$ cat src/rtl/mem_arbiter_if.sv
// Bundle between the cache fill FSMs, the store path and main memory.
// The arbiter takes the slave view; the caches plus memory take the master view.
interface mem_arbiter_if;
    logic        d_wr_req;
    logic [15:0] d_wr_addr;
    logic [15:0] d_wr_data;
    logic        d_wr_ack;

    logic        d_fill_req;
    logic [15:0] d_fill_addr;
    logic        i_fill_req;
    logic [15:0] i_fill_addr;

    logic        d_grant;
    logic        i_grant;
    logic [15:0] fill_data;
    logic [2:0]  fill_word_idx;
    logic        d_fill_valid;
    logic        i_fill_valid;
    logic        d_fill_done;
    logic        i_fill_done;

    logic        mem_enable;
    logic        mem_wr;
    logic [15:0] mem_addr;
    logic [15:0] mem_data_out;
    logic [15:0] mem_data_in;
    logic        mem_data_valid;

    modport slave (
        input  d_wr_req, d_wr_addr, d_wr_data,
        input  d_fill_req, d_fill_addr, i_fill_req, i_fill_addr,
        input  mem_data_in, mem_data_valid,
        output d_wr_ack, d_grant, i_grant,
        output fill_data, fill_word_idx,
        output d_fill_valid, i_fill_valid, d_fill_done, i_fill_done,
        output mem_enable, mem_wr, mem_addr, mem_data_out
    );

    modport master (
        output d_wr_req, d_wr_addr, d_wr_data,
        output d_fill_req, d_fill_addr, i_fill_req, i_fill_addr,
        output mem_data_in, mem_data_valid,
        input  d_wr_ack, d_grant, i_grant,
        input  fill_data, fill_word_idx,
        input  d_fill_valid, i_fill_valid, d_fill_done, i_fill_done,
        input  mem_enable, mem_wr, mem_addr, mem_data_out
    );
endinterface

$ cat src/rtl/mem_arbiter.sv
// Single-port memory arbiter: D store > D fill > I fill, one transaction outstanding.
// Fills stream one word read per cycle and count returns; return timing is the memory's.
//
//   state  | meaning
//   IDLE   | no transaction; arbitrate pending requests
//   WRITE  | one-cycle write-through store, acked this cycle
//   FILL_D | D-cache block fill: issue reads, steer returns to D
//   FILL_I | I-cache block fill: issue reads, steer returns to I
module mem_arbiter #(
    parameter int MEM_LATENCY     = 4,
    parameter int WORDS_PER_BLOCK = 8
) (
    input  logic         clk,
    input  logic         rst_n,
    mem_arbiter_if.slave bus
);
    localparam int IDX_W = $clog2(WORDS_PER_BLOCK);
    localparam int CNT_W = IDX_W + 1;
    localparam logic [CNT_W-1:0] ISSUE_END = CNT_W'(WORDS_PER_BLOCK);
    localparam logic [IDX_W-1:0] LAST_IDX  = IDX_W'(WORDS_PER_BLOCK - 1);

    typedef enum logic [1:0] {IDLE, WRITE, FILL_D, FILL_I} state_t;

    state_t           state, state_nxt;
    logic [CNT_W-1:0] issue_cnt, issue_nxt;
    logic [IDX_W-1:0] ret_cnt, ret_nxt;
    logic [15:0]      base, base_nxt;
    logic             in_fill;

    assign in_fill = (state == FILL_D) || (state == FILL_I);

    always_ff @(posedge clk) begin
        if (!rst_n) begin
            state     <= IDLE;
            issue_cnt <= '0;
            ret_cnt   <= '0;
            base      <= '0;
        end else begin
            state     <= state_nxt;
            issue_cnt <= issue_nxt;
            ret_cnt   <= ret_nxt;
            base      <= base_nxt;
        end
    end

    always_comb begin
        state_nxt         = state;
        issue_nxt         = issue_cnt;
        ret_nxt           = ret_cnt;
        base_nxt          = base;
        bus.d_wr_ack      = 1'b0;
        bus.d_grant       = 1'b0;
        bus.i_grant       = 1'b0;
        bus.fill_data     = '0;
        bus.fill_word_idx = '0;
        bus.d_fill_valid  = 1'b0;
        bus.i_fill_valid  = 1'b0;
        bus.d_fill_done   = 1'b0;
        bus.i_fill_done   = 1'b0;
        bus.mem_enable    = 1'b0;
        bus.mem_wr        = 1'b0;
        bus.mem_addr      = '0;
        bus.mem_data_out  = '0;

        case (state)
            IDLE: begin
                issue_nxt = '0;
                ret_nxt   = '0;
                if (bus.d_wr_req) begin
                    state_nxt = WRITE;
                end else if (bus.d_fill_req) begin
                    state_nxt = FILL_D;
                    base_nxt  = bus.d_fill_addr & 16'hFFF0;
                end else if (bus.i_fill_req) begin
                    state_nxt = FILL_I;
                    base_nxt  = bus.i_fill_addr & 16'hFFF0;
                end
            end

            WRITE: begin
                bus.mem_enable   = 1'b1;
                bus.mem_wr       = 1'b1;
                bus.mem_addr     = bus.d_wr_addr;
                bus.mem_data_out = bus.d_wr_data;
                bus.d_wr_ack     = 1'b1;
                state_nxt        = IDLE;
            end

            FILL_D, FILL_I: begin
                bus.d_grant   = (state == FILL_D);
                bus.i_grant   = (state == FILL_I);
                bus.fill_data = bus.mem_data_in;
                if (issue_cnt < ISSUE_END) begin
                    bus.mem_enable = 1'b1;
                    bus.mem_addr   = base + 16'({issue_cnt[IDX_W-1:0], 1'b0});
                    issue_nxt      = issue_cnt + CNT_W'(1);
                end
                // Returns are counted, not timed: whatever arrives is the next word.
                if (bus.mem_data_valid) begin
                    bus.fill_word_idx = ret_cnt;
                    bus.d_fill_valid  = (state == FILL_D);
                    bus.i_fill_valid  = (state == FILL_I);
                    ret_nxt           = ret_cnt + IDX_W'(1);
                    if (ret_cnt == LAST_IDX) begin
                        bus.d_fill_done = (state == FILL_D);
                        bus.i_fill_done = (state == FILL_I);
                        state_nxt       = IDLE;
                        issue_nxt       = '0;
                        ret_nxt         = '0;
                    end
                end
            end

            default: state_nxt = IDLE;
        endcase
    end

    // A word can never come back sooner than the memory latency after its read.
    a_no_early_return: assert property (@(posedge clk) disable iff (!rst_n)
        (in_fill && bus.mem_data_valid) |->
        (int'(issue_cnt) >= ((int'(ret_cnt) + MEM_LATENCY < WORDS_PER_BLOCK) ?
                             int'(ret_cnt) + MEM_LATENCY : WORDS_PER_BLOCK)));
endmodule

$ cat src/flat_wrapper.sv
// flat-port wrapper written by rule: the top's interface ports become plain ports
module mem_arbiter_flat 
#(
    parameter int MEM_LATENCY     = 4,
    parameter int WORDS_PER_BLOCK = 8
)
  (clk, rst_n, bus_d_wr_req, bus_d_wr_addr, bus_d_wr_data, bus_d_fill_req, bus_d_fill_addr, bus_i_fill_req, bus_i_fill_addr, bus_mem_data_in, bus_mem_data_valid, bus_d_wr_ack, bus_d_grant, bus_i_grant, bus_fill_data, bus_fill_word_idx, bus_d_fill_valid, bus_i_fill_valid, bus_d_fill_done, bus_i_fill_done, bus_mem_enable, bus_mem_wr, bus_mem_addr, bus_mem_data_out);
  mem_arbiter_if bus_i ();
  input  logic clk;
  input  logic rst_n;
  input wire logic [$bits(bus_i.d_wr_req)-1:0] bus_d_wr_req;
  input wire logic [$bits(bus_i.d_wr_addr)-1:0] bus_d_wr_addr;
  input wire logic [$bits(bus_i.d_wr_data)-1:0] bus_d_wr_data;
  input wire logic [$bits(bus_i.d_fill_req)-1:0] bus_d_fill_req;
  input wire logic [$bits(bus_i.d_fill_addr)-1:0] bus_d_fill_addr;
  input wire logic [$bits(bus_i.i_fill_req)-1:0] bus_i_fill_req;
  input wire logic [$bits(bus_i.i_fill_addr)-1:0] bus_i_fill_addr;
  input wire logic [$bits(bus_i.mem_data_in)-1:0] bus_mem_data_in;
  input wire logic [$bits(bus_i.mem_data_valid)-1:0] bus_mem_data_valid;
  output wire logic [$bits(bus_i.d_wr_ack)-1:0] bus_d_wr_ack;
  output wire logic [$bits(bus_i.d_grant)-1:0] bus_d_grant;
  output wire logic [$bits(bus_i.i_grant)-1:0] bus_i_grant;
  output wire logic [$bits(bus_i.fill_data)-1:0] bus_fill_data;
  output wire logic [$bits(bus_i.fill_word_idx)-1:0] bus_fill_word_idx;
  output wire logic [$bits(bus_i.d_fill_valid)-1:0] bus_d_fill_valid;
  output wire logic [$bits(bus_i.i_fill_valid)-1:0] bus_i_fill_valid;
  output wire logic [$bits(bus_i.d_fill_done)-1:0] bus_d_fill_done;
  output wire logic [$bits(bus_i.i_fill_done)-1:0] bus_i_fill_done;
  output wire logic [$bits(bus_i.mem_enable)-1:0] bus_mem_enable;
  output wire logic [$bits(bus_i.mem_wr)-1:0] bus_mem_wr;
  output wire logic [$bits(bus_i.mem_addr)-1:0] bus_mem_addr;
  output wire logic [$bits(bus_i.mem_data_out)-1:0] bus_mem_data_out;
  assign bus_i.d_wr_req = bus_d_wr_req;
  assign bus_i.d_wr_addr = bus_d_wr_addr;
  assign bus_i.d_wr_data = bus_d_wr_data;
  assign bus_i.d_fill_req = bus_d_fill_req;
  assign bus_i.d_fill_addr = bus_d_fill_addr;
  assign bus_i.i_fill_req = bus_i_fill_req;
  assign bus_i.i_fill_addr = bus_i_fill_addr;
  assign bus_i.mem_data_in = bus_mem_data_in;
  assign bus_i.mem_data_valid = bus_mem_data_valid;
  assign bus_d_wr_ack = bus_i.d_wr_ack;
  assign bus_d_grant = bus_i.d_grant;
  assign bus_i_grant = bus_i.i_grant;
  assign bus_fill_data = bus_i.fill_data;
  assign bus_fill_word_idx = bus_i.fill_word_idx;
  assign bus_d_fill_valid = bus_i.d_fill_valid;
  assign bus_i_fill_valid = bus_i.i_fill_valid;
  assign bus_d_fill_done = bus_i.d_fill_done;
  assign bus_i_fill_done = bus_i.i_fill_done;
  assign bus_mem_enable = bus_i.mem_enable;
  assign bus_mem_wr = bus_i.mem_wr;
  assign bus_mem_addr = bus_i.mem_addr;
  assign bus_mem_data_out = bus_i.mem_data_out;
  mem_arbiter #(.MEM_LATENCY(MEM_LATENCY), .WORDS_PER_BLOCK(WORDS_PER_BLOCK)) u_core (.clk(clk), .rst_n(rst_n), .bus(bus_i));
endmodule
$ cat config.mk
export PLATFORM = asap7
export DESIGN_NAME = mem_arbiter_flat
export DESIGN_NICKNAME = d
export VERILOG_FILES = /design/src/rtl/mem_arbiter_if.sv /design/src/rtl/mem_arbiter.sv /design/src/flat_wrapper.sv
export SDC_FILE = /design/constraint.sdc
export NUM_CORES = 1
export LEC_CHECK = 0
export ABC_CLOCK_PERIOD_IN_PS = 220
export BUFFER_PORTS_ARGS = -buffer_cell BUFx2_ASAP7_75t_R
export CAP_MARGIN = 20
export CORE_ASPECT_RATIO = 0.5
export CORE_MARGIN = 2.5
export CORE_UTILIZATION = 37
export CORNER = TC
export CTS_CLUSTER_DIAMETER = 20
export CTS_CLUSTER_SIZE = 20
export DETAILED_ROUTE_END_ITERATION = 16
export PLACE_DENSITY = 0.78
export SLEW_MARGIN = 25
export SYNTH_ARGS = -nofsm -noshare
export SYNTH_HDL_FRONTEND = slang
export SYNTH_SLANG_ARGS = --single-unit
export TNS_END_PERCENT = 30
$ cat constraint.sdc
# times in ps, capacitances in fF
create_clock -name clk -period 220 [get_ports clk]
set_input_delay 44 -clock clk [delete_from_list [all_inputs] [get_ports clk]]
set_output_delay 44 -clock clk [all_outputs]
set_load 1 [all_outputs]
==> impl_metrics.tcl <==
set metrics [dict create \
    regArea_um2 6.124 \
    root_buffer "BUFx4" \
    grt_pass1_wl_um 1270 \
    slowest_stage "DFFHQNx1" \
    clock-sinks 21 \
    final_core_util_pct 63.57 \
    syn_area_per_cell_um2 0.1092 \
    finalNonFillerCells 392 \
    route.m3.wl_um 327 \
    final_common_cell "BUFx2" \
    multi_input_area_um2 14.32 \
    synth_top_area_cell "DFFHQNx1" \
    slew_viol_final 0 \
    placed_cells 383 \
    syn_inst 210 \
    clkTransAtPathRegs_ps 25 \
    outcome "finished with violations" \
    synth-seq-area-share_pct 26.70 \
    end_kind "primary output" \
    die_width_um 16.13 \
    arrival_ps 222 \
    dp_hpwl_um 773.4 \
    routed_via_density 6.349 \
    rows 19 \
    wire_per_inst_um 2.288 \
    wl_m4_um 142 \
    synth_area_leaders "DFFHQNx1 27%, AND2x2 13%, AND3x1 11%" \
    dr.pass1.iters 4 \
    hold_ws_ps 21.98 \
    cts_tree "done" \
    reg2reg_slack_ps -30 \
    yosys.cell_types.count 22 \
    fill_cells 295 \
    first_global_vias 2279 \
    drtIter0Drc 81 \
    p_per_area_nw_per_um2 10810 \
    start_util_pct 40.38 \
    port_buffers 137 \
    syn_area_um2 22.93 \
    clk_path_buf_depth 2 \
    cp_cell_sequence "OR2x2 > OR4x1 > NOR2x1 > BUFx3" \
    layout_setup_ws_ps -46.41 \
    timing.rr.end "u_core.base[9]$_SDFFE_PN0P_" \
    worstPathMaxFanout 3 \
    mostFrequentLayoutCells "115 x BUFx2, 35 x BUFx3, 32 x AND2x2" \
    final_hold_viol_count 0 \
    clk_latency_ps 53 \
    worstHoldPathType "input pin to register" \
    grt_overflow 0 \
    ios 146 \
    fmax_mhz 3754 \
    vias 2489 \
    area_growth_pct 57.41 \
    remaining_drc_errors 0 \
    cts_buffers 3 \
    place_congestion 0.5236 \
    hold_buffers 0 \
    finalCritPeriodShare_pct 121.1 \
    violations "negative setup slack" \
    yosys_warnings 1 \
    synth_nets 296 \
    setup_violations 74 \
    cpPeakStageDelay_ps 57 \
    rsz0062_at_grt "yes" \
    fin_worst_skew_ps 2.849 \
    p_leak_uw 0.03841 \
    wl_um 897 \
    drive_above_1_share_pct 66.10 \
    tightest_slew_ps 54.61 \
    die_h_um 10.57 \
    yosysTopAreaCellShare_pct 26.70 \
    setup.worst_path.end "bus_d_fill_done" \
    startpoint "u_core.ret_cnt[1]$_SDFFE_PN0P_" \
    dp_slack_ps -16.96 \
    relSlewSlack_pct 82.94 \
    grtUsageTotal_pct 5.867 \
    dieArea_um2 170.5 \
    nets 441 \
    startpoint_type "register" \
    ir_drop_uv 6214 \
    required_ps 176 \
    diodes 0 \
    worstReg2RegStart "u_core.state[1]$_SDFFE_PN0P_" \
    maxCapViolCount 0 \
    ys_ff_latch 21 \
    core-area_um2 56.79 \
    crit_type "register to primary output" \
    ant_nets 0 \
    grt_max_degree 22 \
    wl_m2_um 320 \
    cts_max_level 1 \
    min_period_ps 266.4 \
    rr_worst_depth 7 \
]
==> report_power, final <==
part           total [uW]  switching [uW]  internal (uW)  leakage (uW)
clock                 107            37.4           69.9       0.00107
sequential            128            3.35            125       0.00469
combinational         155            64.2           90.6        0.0326
total                 390             105            285        0.0384
==> logic make-up (layout without fill, tap and decap cells) <==
kind of cell	count (synthesis)	count (layout)	share of synthesized area, %
AO/OA/AOI/OAI	55	55	26.32
buffers and inverters	43	186	11.76
AND/OR/NAND/NOR	91	92	35.22
flip-flops	21	21	26.70
==> sequential cells by signal (all words and copies together), names as in the netlist <==
signal / flops
u_core.base: 12
u_core.state: 2
u_core.ret_cnt: 3
u_core.issue_cnt: 4
==> worst min-delay path by stage <==
stage	start	to	slack [ps]	depth (start not counted)
global placement	u_core.base[11]$_SDFFE_PN0P_	u_core.base[11]$_SDFFE_PN0P_	76	2
finish	rst_n	u_core.ret_cnt[0]$_SDFFE_PN0P_	22	2
CTS	rst_n	u_core.ret_cnt[0]$_SDFFE_PN0P_	21	2
global route	rst_n	u_core.ret_cnt[0]$_SDFFE_PN0P_	22	2
detailed placement	u_core.base[15]$_SDFFE_PN0P_	u_core.base[15]$_SDFFE_PN0P_	76	2
floorplan	rst_n	u_core.ret_cnt[2]$_SDFFE_PN0P_	62	2
==> routing by layer <==
layer | track usage (%) | part of all wire [%] | vias to the layer above
M4 | 4.526 | 16 | 70
M7 | 0 | 0 | -
M1 | - | - | 1018
M5 | 4.163 | 12 | 0
M3 | 9.326 | 36 | 208
M6 | 0 | 0 | 0
M2 | 11.30 | 36 | 1193
==> cell usage after synthesis <==
library cell	count
OA31x2	1
NOR2x1	7
OR3x1	4
AND3x1	28
BUFx6f	3
OR4x1	1
AOI21x1	2
NAND2x1	2
AO21x1	15
DFFHQNx1	21
BUFx2	16
AND2x2	33
OA211x2	12
AND4x1	1
AND5x1	1
AO32x1	16
BUFx3	1
OA21x2	7
NAND2x2	1
INVx1	23
AO221x1	2
OR2x2	13
==> per-stage QoR <==
stage | power [uW] | TNS (ps) | instance area [um2]
CTS | 386.8 | -2722 | 35.66
finish | 390.2 | -2588 | 36.10
detailed placement | 277.3 | -287.1 | 34.20
global route | 401.4 | -3099 | 36.10
global placement | 275.3 | -189.1 | 34.20
floorplan | 219.9 | -1.564 | 23.01
==> area by class of cell <==
cell class              instances  share of cell area [%]
clock buffers                   4                   2.060
repair buffers                159                   35.34
inverters                      23                   2.908
multi-input cells             147                   39.66
well taps                      38                   3.069
flip-flops and latches         21                   16.96
==> worst max-delay path, delay by kind of cell, from the launching register on <==
| kind | cells | cell delay (ps) |
|---|---|---|
| buffers and inverters | 1 | 19 |
| DFF | 1 | 57 |
| and+or+nand+nor | 3 | 92 |
==> repair_timing <==
item | 4_1_cts | 5_1_grt
setup buffers | 3 | 1
endpoints found under the hold margin | 0 | 0
cloned | 0 | 1
pin swaps | 6 | 8
gates resized for setup | 26 | 8
setup endpoints to repair | 73 | 74
No activity file was read; power rests on OpenSTA's default activity.
